**src/rtl/fifo_ctrl.sv**
```systemverilog
// fifo_ctrl: pointer and flag controller that turns a 2^ADDR_WIDTH-entry
// register file into a first-word-fall-through FIFO.
//
// Ports:
//   clk          system clock, rising edge
//   reset        asynchronous, active-high reset
//   wr, rd       push / pop requests for the current cycle
//   clr_err      synchronous clear of the sticky overflow / underflow flags
//   w_addr, we   register file write address and write enable
//   r_addr       register file read address, always the head entry
//   full, empty, almost_full, almost_empty, count   occupancy status
//   overflow, underflow                             sticky error flags
module fifo_ctrl #(
   parameter int ADDR_WIDTH = 7,
   parameter int AF_LEVEL   = 120,
   parameter int AE_LEVEL   = 8
) (
   input  logic                  clk,
   input  logic                  reset,
   input  logic                  wr,
   input  logic                  rd,
   input  logic                  clr_err,
   output logic [ADDR_WIDTH-1:0] w_addr,
   output logic [ADDR_WIDTH-1:0] r_addr,
   output logic                  we,
   output logic                  full,
   output logic                  empty,
   output logic                  almost_full,
   output logic                  almost_empty,
   output logic [ADDR_WIDTH:0]   count,
   output logic                  overflow,
   output logic                  underflow
);

   localparam logic [ADDR_WIDTH:0] PTR_ONE = {{ADDR_WIDTH{1'b0}}, 1'b1};
   localparam logic [ADDR_WIDTH:0] AF_CNT  = (ADDR_WIDTH+1)'(AF_LEVEL);
   localparam logic [ADDR_WIDTH:0] AE_CNT  = (ADDR_WIDTH+1)'(AE_LEVEL);

   // MSB of each pointer is the wrap bit, which separates full from empty.
   logic [ADDR_WIDTH:0] w_ptr, r_ptr;
   logic                push_ok, pop_ok;

   assign w_addr = w_ptr[ADDR_WIDTH-1:0];
   assign r_addr = r_ptr[ADDR_WIDTH-1:0];

   assign empty = (w_ptr == r_ptr);
   assign full  = (w_ptr[ADDR_WIDTH] != r_ptr[ADDR_WIDTH]) &&
                  (w_ptr[ADDR_WIDTH-1:0] == r_ptr[ADDR_WIDTH-1:0]);
   assign count = w_ptr - r_ptr;

   assign almost_full  = (count >= AF_CNT);
   assign almost_empty = (count <= AE_CNT);

   // A write into a full FIFO is legal when a pop frees the head slot on the
   // same edge; the head value is read combinationally before it is replaced.
   assign pop_ok  = rd & ~empty;
   assign push_ok = wr & (~full | pop_ok);
   assign we      = push_ok;

   always_ff @(posedge clk or posedge reset) begin
      if (reset) begin
         w_ptr     <= '0;
         r_ptr     <= '0;
         overflow  <= 1'b0;
         underflow <= 1'b0;
      end else begin
         if (push_ok) w_ptr <= w_ptr + PTR_ONE;
         if (pop_ok)  r_ptr <= r_ptr + PTR_ONE;

         // A fresh error in the clearing cycle takes priority over clr_err.
         if (wr & full & ~pop_ok) overflow <= 1'b1;
         else if (clr_err)        overflow <= 1'b0;

         if (rd & empty)          underflow <= 1'b1;
         else if (clr_err)        underflow <= 1'b0;
      end
   end

endmodule

```
**config.mk**
```make
export PLATFORM = ihp-sg13g2
export DESIGN_NAME = fifo_ctrl
export DESIGN_NICKNAME = d
export VERILOG_FILES = /design/src/rtl/fifo_ctrl.sv
export SDC_FILE = /design/constraint.sdc
export NUM_CORES = 1
export LEC_CHECK = 0
export ABC_AREA = 1
export ABC_CLOCK_PERIOD_IN_PS = 3500
export BUFFER_PORTS_ARGS = -buffer_cell sg13g2_buf_2
export CELL_PAD_IN_SITES_DETAIL_PLACEMENT = 1
export CELL_PAD_IN_SITES_GLOBAL_PLACEMENT = 2
export CORE_MARGIN = 24
export CORE_UTILIZATION = 35
export CTS_CLUSTER_SIZE = 5
export DETAILED_ROUTE_END_ITERATION = 16
export PLACE_DENSITY = 0.95
export SLEW_MARGIN = 20
export SYNTH_ARGS = -nofsm -noshare
export SYNTH_HDL_FRONTEND = slang
export SYNTH_SLANG_ARGS = --single-unit
export TNS_END_PERCENT = 20
```
**constraint.sdc**
```tcl
create_clock -name clk -period 3.5 [get_ports clk]
set_clock_uncertainty 0.05 [all_clocks]
set_input_delay 0.525 -clock clk [delete_from_list [all_inputs] [get_ports clk]]
set_output_delay 0.525 -clock clk [all_outputs]
set_load 0.01 [all_outputs]
```
==> tab_implementation.tex, run 1 <==
\begin{tabular}{lr}
\hline
Metric & Value \\
\hline
\multicolumn{2}{l}{\textbf{Detailed routing}} \\
\quad Vias per cell & 5.54 \\
\quad Number of optimization iterations in the first detailed-route pass & 4 \\
\quad Drt initial violations & 53 \\
\quad DRC viols & 0 \\
\quad Detail Route Antenna Nets & 0 \\
\quad Total wire length after detailed routing & 4550 um \\
\quad Total number of vias & 1,042 \\
\quad Routed wire per std cell & 24.2 um \\
\multicolumn{2}{l}{\textbf{Finish}} \\
\quad Synth-to-layout area growth & 13.5\% \\
\quad Share of final-layout standard cells stronger than drive strength 1 & 35.1\% \\
\quad Count of fill cells added during filler insertion & 446 \\
\quad Antenna fix cells & 0 \\
\quad Final-stage net count & 193 \\
\quad Final cell count without fillers & 188 \\
\multicolumn{2}{l}{\textbf{GRT}} \\
\quad Global route overflow & 0 \\
\quad Maximum number of pins on one net before global-route repair & 9 \\
\quad Global-route usage over all layers & 4.17\% \\
\quad Wire length of the first global-routing pass & 7320 um \\
\quad Initial antenna violation count & 0 \\
\quad Number of global-route vias before repair & 1,148 \\
\multicolumn{2}{l}{\textbf{Synth}} \\
\quad Flops \& latches, synth & 18 \\
\quad Average footprint of a synthesized cell & 13.7 sq um \\
\quad Total standard cell area after synthesis & 0.00219 sq mm \\
\quad Post-Syn Instances & 160 \\
\quad Sequential element share of the synthesized area & 40.3\% \\
\quad Synth warn & 1 \\
\quad Unique masters post-synth & 22 \\
\quad Synthesized netlist net count & 165 \\
\multicolumn{2}{l}{\textbf{Clock tree}} \\
\quad Setup repair bufs after CTS & 0 \\
\quad Total number of clock tree sinks & 18 \\
\quad \# H-tree levels & 2 \\
\quad Clk Latency, worst-skew pair & 190 ps \\
\quad CTS tree & done \\
\quad Library cell used as clock root buffer & sg13g2\_buf\_4 \\
\quad Quantity of gates resized following cts & 0 \\
\quad CTS Buffer Depth & 2 \\
\quad Inserted Clock Buffers & 5 \\
\quad Hold buffer count at cts & 0 \\
\quad Post-CTS clock slew at the launch and capture registers of the worst setup and hold paths & 40 ps \\
\multicolumn{2}{l}{\textbf{STA}} \\
\quad Setup-failing EPs final & 0 \\
\quad Max-slew violation count & 0 \\
\quad Least setup slack across all paths after layout & 1400 ps \\
\quad Fin Setup TNS & 0 ps \\
\quad Maximum clock frequency & 477 MHz \\
\quad RSZ-0062 raised after global routing & no \\
\quad Transition time of the tightest slew-check pin & 232 ps \\
\quad Number of max-fanout violations in the final report & 0 \\
\quad Final Hold Vio Count & 0 \\
\quad Portion of the clock cycle consumed by the worst path in the final layout & 59.9\% \\
\quad Remaining max-slew budget at the tightest pin & 90.8\% \\
\quad Fin crit period & 2100 ps \\
\multicolumn{2}{l}{\textbf{Place}} \\
\quad Half-perimeter wire length after placement & 3920 um \\
\quad Placed instance count & 181 \\
\quad Worst slack, placed & 1590 ps \\
\quad Gpl congestion & 0.500 \\
\quad Number of buffers added on ports & 33 \\
\multicolumn{2}{l}{\textbf{Worst setup path}} \\
\quad Required time of the critical path & 2920 ps \\
\quad CP arrival & 1520 ps \\
\quad Highest-delay cell along the critical path & sg13g2\_dfrbpq\_1 \\
\quad Type of element launching the critical path & flop \\
\quad Cell breakdown of the critical path & inv\_4 -> nor2\_2 -> o21ai\_1 -> nand2\_2 -> nand2\_2 -> nand2\_2 -> nand3\_1 -> nand3\_1 -> nand2\_1 -> nand2\_1 -> nand2\_2 -> nor2\_1 -> nor2b\_2 -> buf\_2 \\
\quad Reg2reg start & r\_ptr[2] \\
\quad Cell count of the worst reg-to-reg path & 11 \\
\quad Worst reg2reg endpoint & w\_ptr[7] \\
\quad Minimum setup slack among reg-to-reg paths & 2140 ps \\
\quad Most common cell type on the critical path & sg13g2\_nand2\_2 \\
\quad CP Class & flop to output port \\
\quad Max stage delay on crit path & 270 ps \\
\quad Crit end category & output port \\
\quad Largest fanout of any net on the critical path & 6 \\
\quad Number of buffers and inverters on the critical path & 2 \\
\quad Top cell family by delay on the critical path & simple AND/OR/NAND/NOR gates \\
\multicolumn{2}{l}{\textbf{Hold path}} \\
\quad Path class of the lowest-slack min-delay path & flop to flop \\
\quad HP Start & overflow \\
\quad Hold Path End & overflow \\
\quad Min-Delay Path Depth & 2 \\
\multicolumn{2}{l}{\textbf{Floorplan}} \\
\quad Horizontal die dimension & 127 um \\
\quad Boundary Pins & 34 \\
\quad Die boundary height & 127 um \\
\quad Die area & 0.0161 sq mm \\
\quad Tapcell count & 0 \\
\quad Core footprint & 0.00595 sq mm \\
\quad Site row count & 20 \\
\quad Starting Density & 36.8\% \\
\multicolumn{2}{l}{\textbf{Job}} \\
\quad Max capacitance violation total & 0 \\
\multicolumn{2}{l}{\textbf{Status}} \\
\quad Run status & finished, final reports clean \\
\hline
\end{tabular}
registers in the layout, summed over array words and instances, names as in the netlist:
signal	flops
r_ptr	8
w_ptr	8
overflow	1
underflow	1
cells in the final DEF (no fill, tap or decap), drive strengths merged:
master   n
buf     40
nand2   34
inv     30
dfrbpq  18
xnor2   14
nor2    12
nand3   10
a21oi    6
nor3     5
xor2     4
o21ai    4
nor2b    4
nand2b   4
nor4     2
nand4    1
cell usage after synthesis:
library cell | instances | area (sq um)
sg13g2_a21oi_1 | 6 | 54.4
sg13g2_buf_1 | 14 | 102
sg13g2_dfrbpq_1 | 18 | 882
sg13g2_inv_1 | 20 | 109
sg13g2_inv_2 | 4 | 29.0
sg13g2_inv_4 | 4 | 43.5
sg13g2_nand2_1 | 23 | 167
sg13g2_nand2_2 | 11 | 120
sg13g2_nand2b_1 | 3 | 27.2
sg13g2_nand2b_2 | 1 | 14.5
sg13g2_nand3_1 | 10 | 90.7
sg13g2_nand4_1 | 1 | 10.9
sg13g2_nor2_1 | 9 | 65.3
sg13g2_nor2_2 | 3 | 32.7
sg13g2_nor2b_1 | 3 | 27.2
sg13g2_nor2b_2 | 1 | 12.7
sg13g2_nor3_1 | 3 | 27.2
sg13g2_nor3_2 | 2 | 32.7
sg13g2_nor4_2 | 2 | 43.5
sg13g2_o21ai_1 | 4 | 36.3
sg13g2_xnor2_1 | 14 | 203
sg13g2_xor2_1 | 4 | 58.1
cells by family (layout without fill, tap and decap cells):
| group | count (synthesis) | count (layout) | synth area share (%) |
|---|---|---|---|
| AND/OR/NAND/NOR | 72 | 72 | 30.7 |
| flip-flops | 18 | 18 | 40.3 |
| buffers and inverters | 42 | 70 | 12.9 |
| AO/OA/AOI/OAI | 10 | 10 | 4.15 |
| XOR/XNOR | 18 | 18 | 11.9 |
how the worst max path moves through the flow:
stage              from           end  slack [ps]  cells after the start
3_3_place_gp   w_ptr[0]  almost_empty        1730                     12
6_report       r_ptr[0]  almost_empty        1400                     14
2_1_floorplan  r_ptr[0]  almost_empty        1840                     12
3_5_place_dp   r_ptr[0]   almost_full        1590                     14
5_1_grt        r_ptr[0]  almost_empty        1220                     14
4_1_cts        r_ptr[0]   almost_full        1370                     14
tightest hold or removal path, cell delays in order (launching register included):
cell and delay [ps]:
sg13g2_dfrbpq_1 180, sg13g2_nand2b_1 40, sg13g2_o21ai_1 40
per-stage QoR:
stage          utilization (%)  cell area [sq um]  hold WS [ps]
6_report                  41.7               2480           244
3_3_place_gp              40.3               2400           227
3_5_place_dp              40.3               2400           234
5_1_grt                   41.7               2480           262
4_1_cts                   41.7               2480           245
2_1_floorplan                -               2190           216
metal layers:
| layer | global-route usage, % | wire (um) | up-vias |
|---|---|---|---|
| Metal3 | 5.82 | 1780 | 17 |
| Metal4 | 0 | 78 | 0 |
| Metal5 | 0 | 0 | - |
| Metal2 | 11.5 | 2690 | 475 |
| Metal1 | - | - | 550 |
cell type report:
class                   instances  area, sq um  share of cell area [%]
clock inverters                 2         10.9                   0.438
clock buffers                   5         72.6                    2.92
inverters                      28          181                    7.30
multi-input cells             100         1020                    41.2
repair buffers                 35          314                    12.6
flip-flops and latches         18          882                    35.5
Power of run 1 is left out: the tool's default activity adds up to more than one toggle a clock period on the data nets, which glitch-free logic cannot reach.
==> run 2: changes to the inputs <==
--- a/config.mk
+++ b/config.mk
@@ -5,16 +5,16 @@
 export SDC_FILE = /design/constraint.sdc
 export NUM_CORES = 1
 export LEC_CHECK = 0
-export ABC_AREA = 1
-export ABC_CLOCK_PERIOD_IN_PS = 3500
+export ABC_AREA = 0
+export ABC_CLOCK_PERIOD_IN_PS = 1800
 export BUFFER_PORTS_ARGS = -buffer_cell sg13g2_buf_2
 export CELL_PAD_IN_SITES_DETAIL_PLACEMENT = 1
 export CELL_PAD_IN_SITES_GLOBAL_PLACEMENT = 2
 export CORE_MARGIN = 24
-export CORE_UTILIZATION = 35
+export CORE_UTILIZATION = 31
 export CTS_CLUSTER_SIZE = 5
 export DETAILED_ROUTE_END_ITERATION = 16
-export PLACE_DENSITY = 0.95
+export PLACE_DENSITY = 0.88
 export SLEW_MARGIN = 20
 export SYNTH_ARGS = -nofsm -noshare
 export SYNTH_HDL_FRONTEND = slang
==> constraint.sdc (replaced) <==
create_clock -name clk -period 1.8 [get_ports clk]
set_clock_uncertainty 0.05 [all_clocks]
set_input_delay 0.27 -clock clk [delete_from_list [all_inputs] [get_ports clk]]
set_output_delay 0.27 -clock clk [all_outputs]
set_load 0.01 [all_outputs]
==> tab_implementation.tex, run 2 <==
\begin{tabular}{lr}
\hline
Metric & Value \\
\hline
\multicolumn{2}{l}{\textbf{GRT}} \\
\quad Global route overflow & 0 (unchanged) \\
\quad Maximum number of pins on one net before global-route repair & 9 (unchanged) \\
\quad Initial antenna violation count & 0 (unchanged) \\
\quad Global-route usage over all layers & 4.24\% (+0.069 points) \\
\quad Wire length of the first global-routing pass & 8370 um (+14\%) \\
\quad Number of global-route vias before repair & 1,250 (+8.9\%) \\
\multicolumn{2}{l}{\textbf{Status}} \\
\quad Violated checks & negative setup slack \\
\quad Run status & complete, but fails checks \\
\multicolumn{2}{l}{\textbf{Synth}} \\
\quad Sequential element share of the synthesized area & 38.2\% (-2.1 points) \\
\quad Complex-gate fraction of the synthesized area & 8.25\% (+4.1 points) \\
\quad Flops \& latches, synth & 18 (unchanged) \\
\quad Top area cells in the synthesized netlist & sg13g2\_dfrbpq\_1 (38\%), sg13g2\_xnor2\_1 (16\%), sg13g2\_buf\_1 (5.0\%) \\
\quad Multiplexer share of the synthesized area & 1.57\% (+1.6 points) \\
\quad Most common cell in the netlist & sg13g2\_xnor2\_1 \\
\quad Main combinational cell family by area after synthesis & simple AND/OR/NAND/NOR gates \\
\quad Xor-xnor portion of the synthesized cell area & 20.8\% (+8.8 points) \\
\quad Unique masters post-synth & 26 (+18\%) \\
\quad Post-synth top flop & sg13g2\_dfrbpq\_1 \\
\quad Ranking of synthesized cells by instance count & sg13g2\_xnor2\_1 (25), sg13g2\_dfrbpq\_1 (18), sg13g2\_buf\_1 (16) \\
\quad Area leader, netlist & sg13g2\_dfrbpq\_1 \\
\quad Area share of the leading cell type in the synthesized netlist & 38.2\% (-2.1 points) \\
\quad Synth warn & 1 (unchanged) \\
\quad Synthesized netlist net count & 161 (-2.4\%) \\
\quad Post-Syn Instances & 156 (-2.5\%) \\
\quad Average footprint of a synthesized cell & 14.8 sq um (+8.2\%) \\
\quad Total standard cell area after synthesis & 0.00231 sq mm (+5.5\%) \\
\quad Simple logic cell fraction of the synthesized area & 23.2\% (-7.5 points) \\
\multicolumn{2}{l}{\textbf{Worst setup path}} \\
\quad Critical path depth in cells & 12 (-2) \\
\quad Highest-delay cell along the critical path & sg13g2\_dfrbpq\_2 \\
\quad Number of buffers and inverters on the critical path & 4 (+2) \\
\quad Max stage delay on crit path & 190 ps (-80 ps) \\
\quad Beginning of the critical path & r\_ptr[1] \\
\quad Worst reg2reg endpoint & w\_ptr[7] \\
\quad Cell count of the worst reg-to-reg path & 9 (-2) \\
\quad Top cell family by delay on the critical path & compound AO/OA/AOI/OAI gates \\
\quad Required time of the critical path & 1480 ps (-1440 ps) \\
\quad Largest fanout of any net on the critical path & 4 (-2) \\
\quad CP arrival & 1580 ps (+60 ps) \\
\quad CP Class & flop to output port \\
\quad Crit end category & output port \\
\quad Type of element launching the critical path & flop \\
\quad Cell breakdown of the critical path & nand2b\_1 -> a221oi\_1 -> buf\_2 -> nor2\_2 -> a221oi\_1 -> buf\_2 -> nor2\_2 -> buf\_1 -> o21ai\_1 -> o21ai\_1 -> o21ai\_1 -> buf\_2 \\
\quad Minimum setup slack among reg-to-reg paths & 110 ps (-2030 ps) \\
\quad Endpoint of the worst setup timing path & almost\_full \\
\quad Reg2reg start & w\_ptr[1] \\
\multicolumn{2}{l}{\textbf{Floorplan}} \\
\quad Boundary Pins & 34 (unchanged) \\
\quad Tapcell count & 0 (unchanged) \\
\quad Core footprint & 0.00715 sq mm (+20\%) \\
\quad Die boundary height & 134 um (+5.7\%) \\
\quad Horizontal die dimension & 134 um (+5.7\%) \\
\quad Die area & 0.0180 sq mm (+12\%) \\
\quad Site row count & 22 (+10\%) \\
\quad Starting Density & 32.3\% (-4.5 points) \\
\multicolumn{2}{l}{\textbf{Finish}} \\
\quad Final-stage net count & 216 (+12\%) \\
\quad Count of fill cells added during filler insertion & 547 (+23\%) \\
\quad Commonest cells after routing, fill and taps aside & sg13g2\_buf\_2 (38), sg13g2\_buf\_1 (27), sg13g2\_xnor2\_1 (25) \\
\quad Synth-to-layout area growth & 22.6\% \\
\quad Share of final-layout standard cells stronger than drive strength 1 & 26.5\% (-8.6 points) \\
\quad Antenna fix cells & 0 (unchanged) \\
\quad Most frequent standard cell in the layout excluding fill and tap cells & sg13g2\_buf\_2 \\
\quad Largest regs & r\_ptr: 8 flops, w\_ptr: 8 flops \\
\quad Final cell count without fillers & 211 (+12\%) \\
\multicolumn{2}{l}{\textbf{Clock tree}} \\
\quad \# H-tree levels & 2 (unchanged) \\
\quad CTS Buffer Depth & 2 (unchanged) \\
\quad Clk Latency, worst-skew pair & 180 ps (about the same) \\
\quad Inserted Clock Buffers & 5 (unchanged) \\
\quad CTS tree & done \\
\quad Library cell used as clock root buffer & sg13g2\_buf\_4 \\
\quad Post-CTS clock slew at the launch and capture registers of the worst setup and hold paths & 40 ps (about the same) \\
\quad Total number of clock tree sinks & 18 (unchanged) \\
\multicolumn{2}{l}{\textbf{Job}} \\
\quad Max capacitance violation total & 0 (unchanged) \\
\multicolumn{2}{l}{\textbf{STA}} \\
\quad Final Hold Vio Count & 0 (unchanged) \\
\quad RSZ-0062 raised after global routing & yes \\
\quad Maximum clock frequency & 527 MHz \\
\quad Setup-failing EPs final & 4 (+4) \\
\quad Fin crit period & 1900 ps \\
\quad Remaining max-slew budget at the tightest pin & 89.3\% (-1.4 points) \\
\quad Portion of the clock cycle consumed by the worst path in the final layout & 105\% \\
\quad Number of max-fanout violations in the final report & 0 (unchanged) \\
\quad Transition time of the tightest slew-check pin & 268 ps (+36.1 ps) \\
\quad Least setup slack across all paths after layout & -96.8 ps (-1500 ps) \\
\quad Max-slew violation count & 0 (unchanged) \\
\quad Fin Setup TNS & -258 ps (-258 ps) \\
\multicolumn{2}{l}{\textbf{Detailed routing}} \\
\quad Vias per cell & 5.34 (-3.6\%) \\
\quad Total number of vias & 1,127 (+8.2\%) \\
\quad Number of optimization iterations in the first detailed-route pass & 4 (unchanged) \\
\quad DRC viols & 0 (unchanged) \\
\quad Routed wire per std cell & 25.1 um (+3.9\%) \\
\quad Drt initial violations & 42 (-21\%) \\
\quad Detail Route Antenna Nets & 0 (unchanged) \\
\quad Total wire length after detailed routing & 5300 um (+17\%) \\
\multicolumn{2}{l}{\textbf{Hold path}} \\
\quad Path class of the lowest-slack min-delay path & input pin to flop \\
\multicolumn{2}{l}{\textbf{Place}} \\
\quad Worst slack, placed & 30.5 ps (-1560 ps) \\
\quad Gpl congestion & 0.480 (-4.0\%) \\
\quad Placed instance count & 193 (+6.6\%) \\
\quad Half-perimeter wire length after placement & 4310 um (+9.9\%) \\
\quad Number of buffers added on ports & 33 (unchanged) \\
\hline
\end{tabular}
==> run 2: timing repair <==
| item | 4_1_cts | 5_1_grt |
|---|---|---|
| resized for setup | 8 | 2 |
| pin swaps | 7 | 8 |
| endpoints found under the setup margin | 4 | 10 |
| cloned | 0 | 0 |
| hold buffers | 0 | 0 |
| setup buffers | 6 | 5 |
| endpoints found under the hold margin | 0 | 0 |
==> run 2: per-layer routing <==
metal   vias to the layer above  track usage [%]  routed length (um)  part of all wire, %
Metal1                      624                -                   -                    -
Metal2                      495             11.4                3130                   59
Metal3                        8             6.18                2130                   40
Metal4                        0                0                  46                 0.87
Metal5                        -                0                   0                    0
==> run 2: how the worst min path moves through the flow <==
| stage | depth (start not counted) | startpoint | to | slack (ps) |
|---|---|---|---|---|
| global route | 3 | wr | overflow | 230 |
| floorplan | 1 | r_ptr[7] | r_ptr[7] | 240 |
| finish | 3 | wr | overflow | 230 |
| detailed placement | 2 | overflow | overflow | 240 |
| global placement | 2 | overflow | overflow | 230 |
| CTS | 3 | wr | overflow | 220 |
==> run 2: cells by family after synthesis <==
logic type	count (synthesis)
simple gates	58
xor+xnor	33
buf+inv	27
compound gates	18
flops	18
mux	2
==> run 2: layout make-up <==
cell class              instances  area [sq um]  area share (%)
multi-input cells             111          1260            44.7
flip-flops and latches         18           885            31.3
repair buffers                 65           541            19.1
clock buffers                   5          72.6            2.57
inverters                      10          54.4            1.92
clock inverters                 2          10.9           0.385
==> run 2: tightest hold or removal path: cells and delay by family <==
| kind | cells | cell delay [ps] |
|---|---|---|
| AO/OA/AOI/OAI | 1 | 50 |
| buffers and inverters | 1 | 60 |
| AND/OR/NAND/NOR | 1 | 40 |
==> run 2: through the flow <==
stage,instance area [sq um],hold WS [ps],util [%]
after global routing,2830,231,39.6
after global placement,2630,232,36.8
after CTS,2780,222,39.0
final,2830,226,39.6
after floorplan,2310,236,-
after detailed placement,2630,242,36.8
Power of run 2 is left out for the same reason.
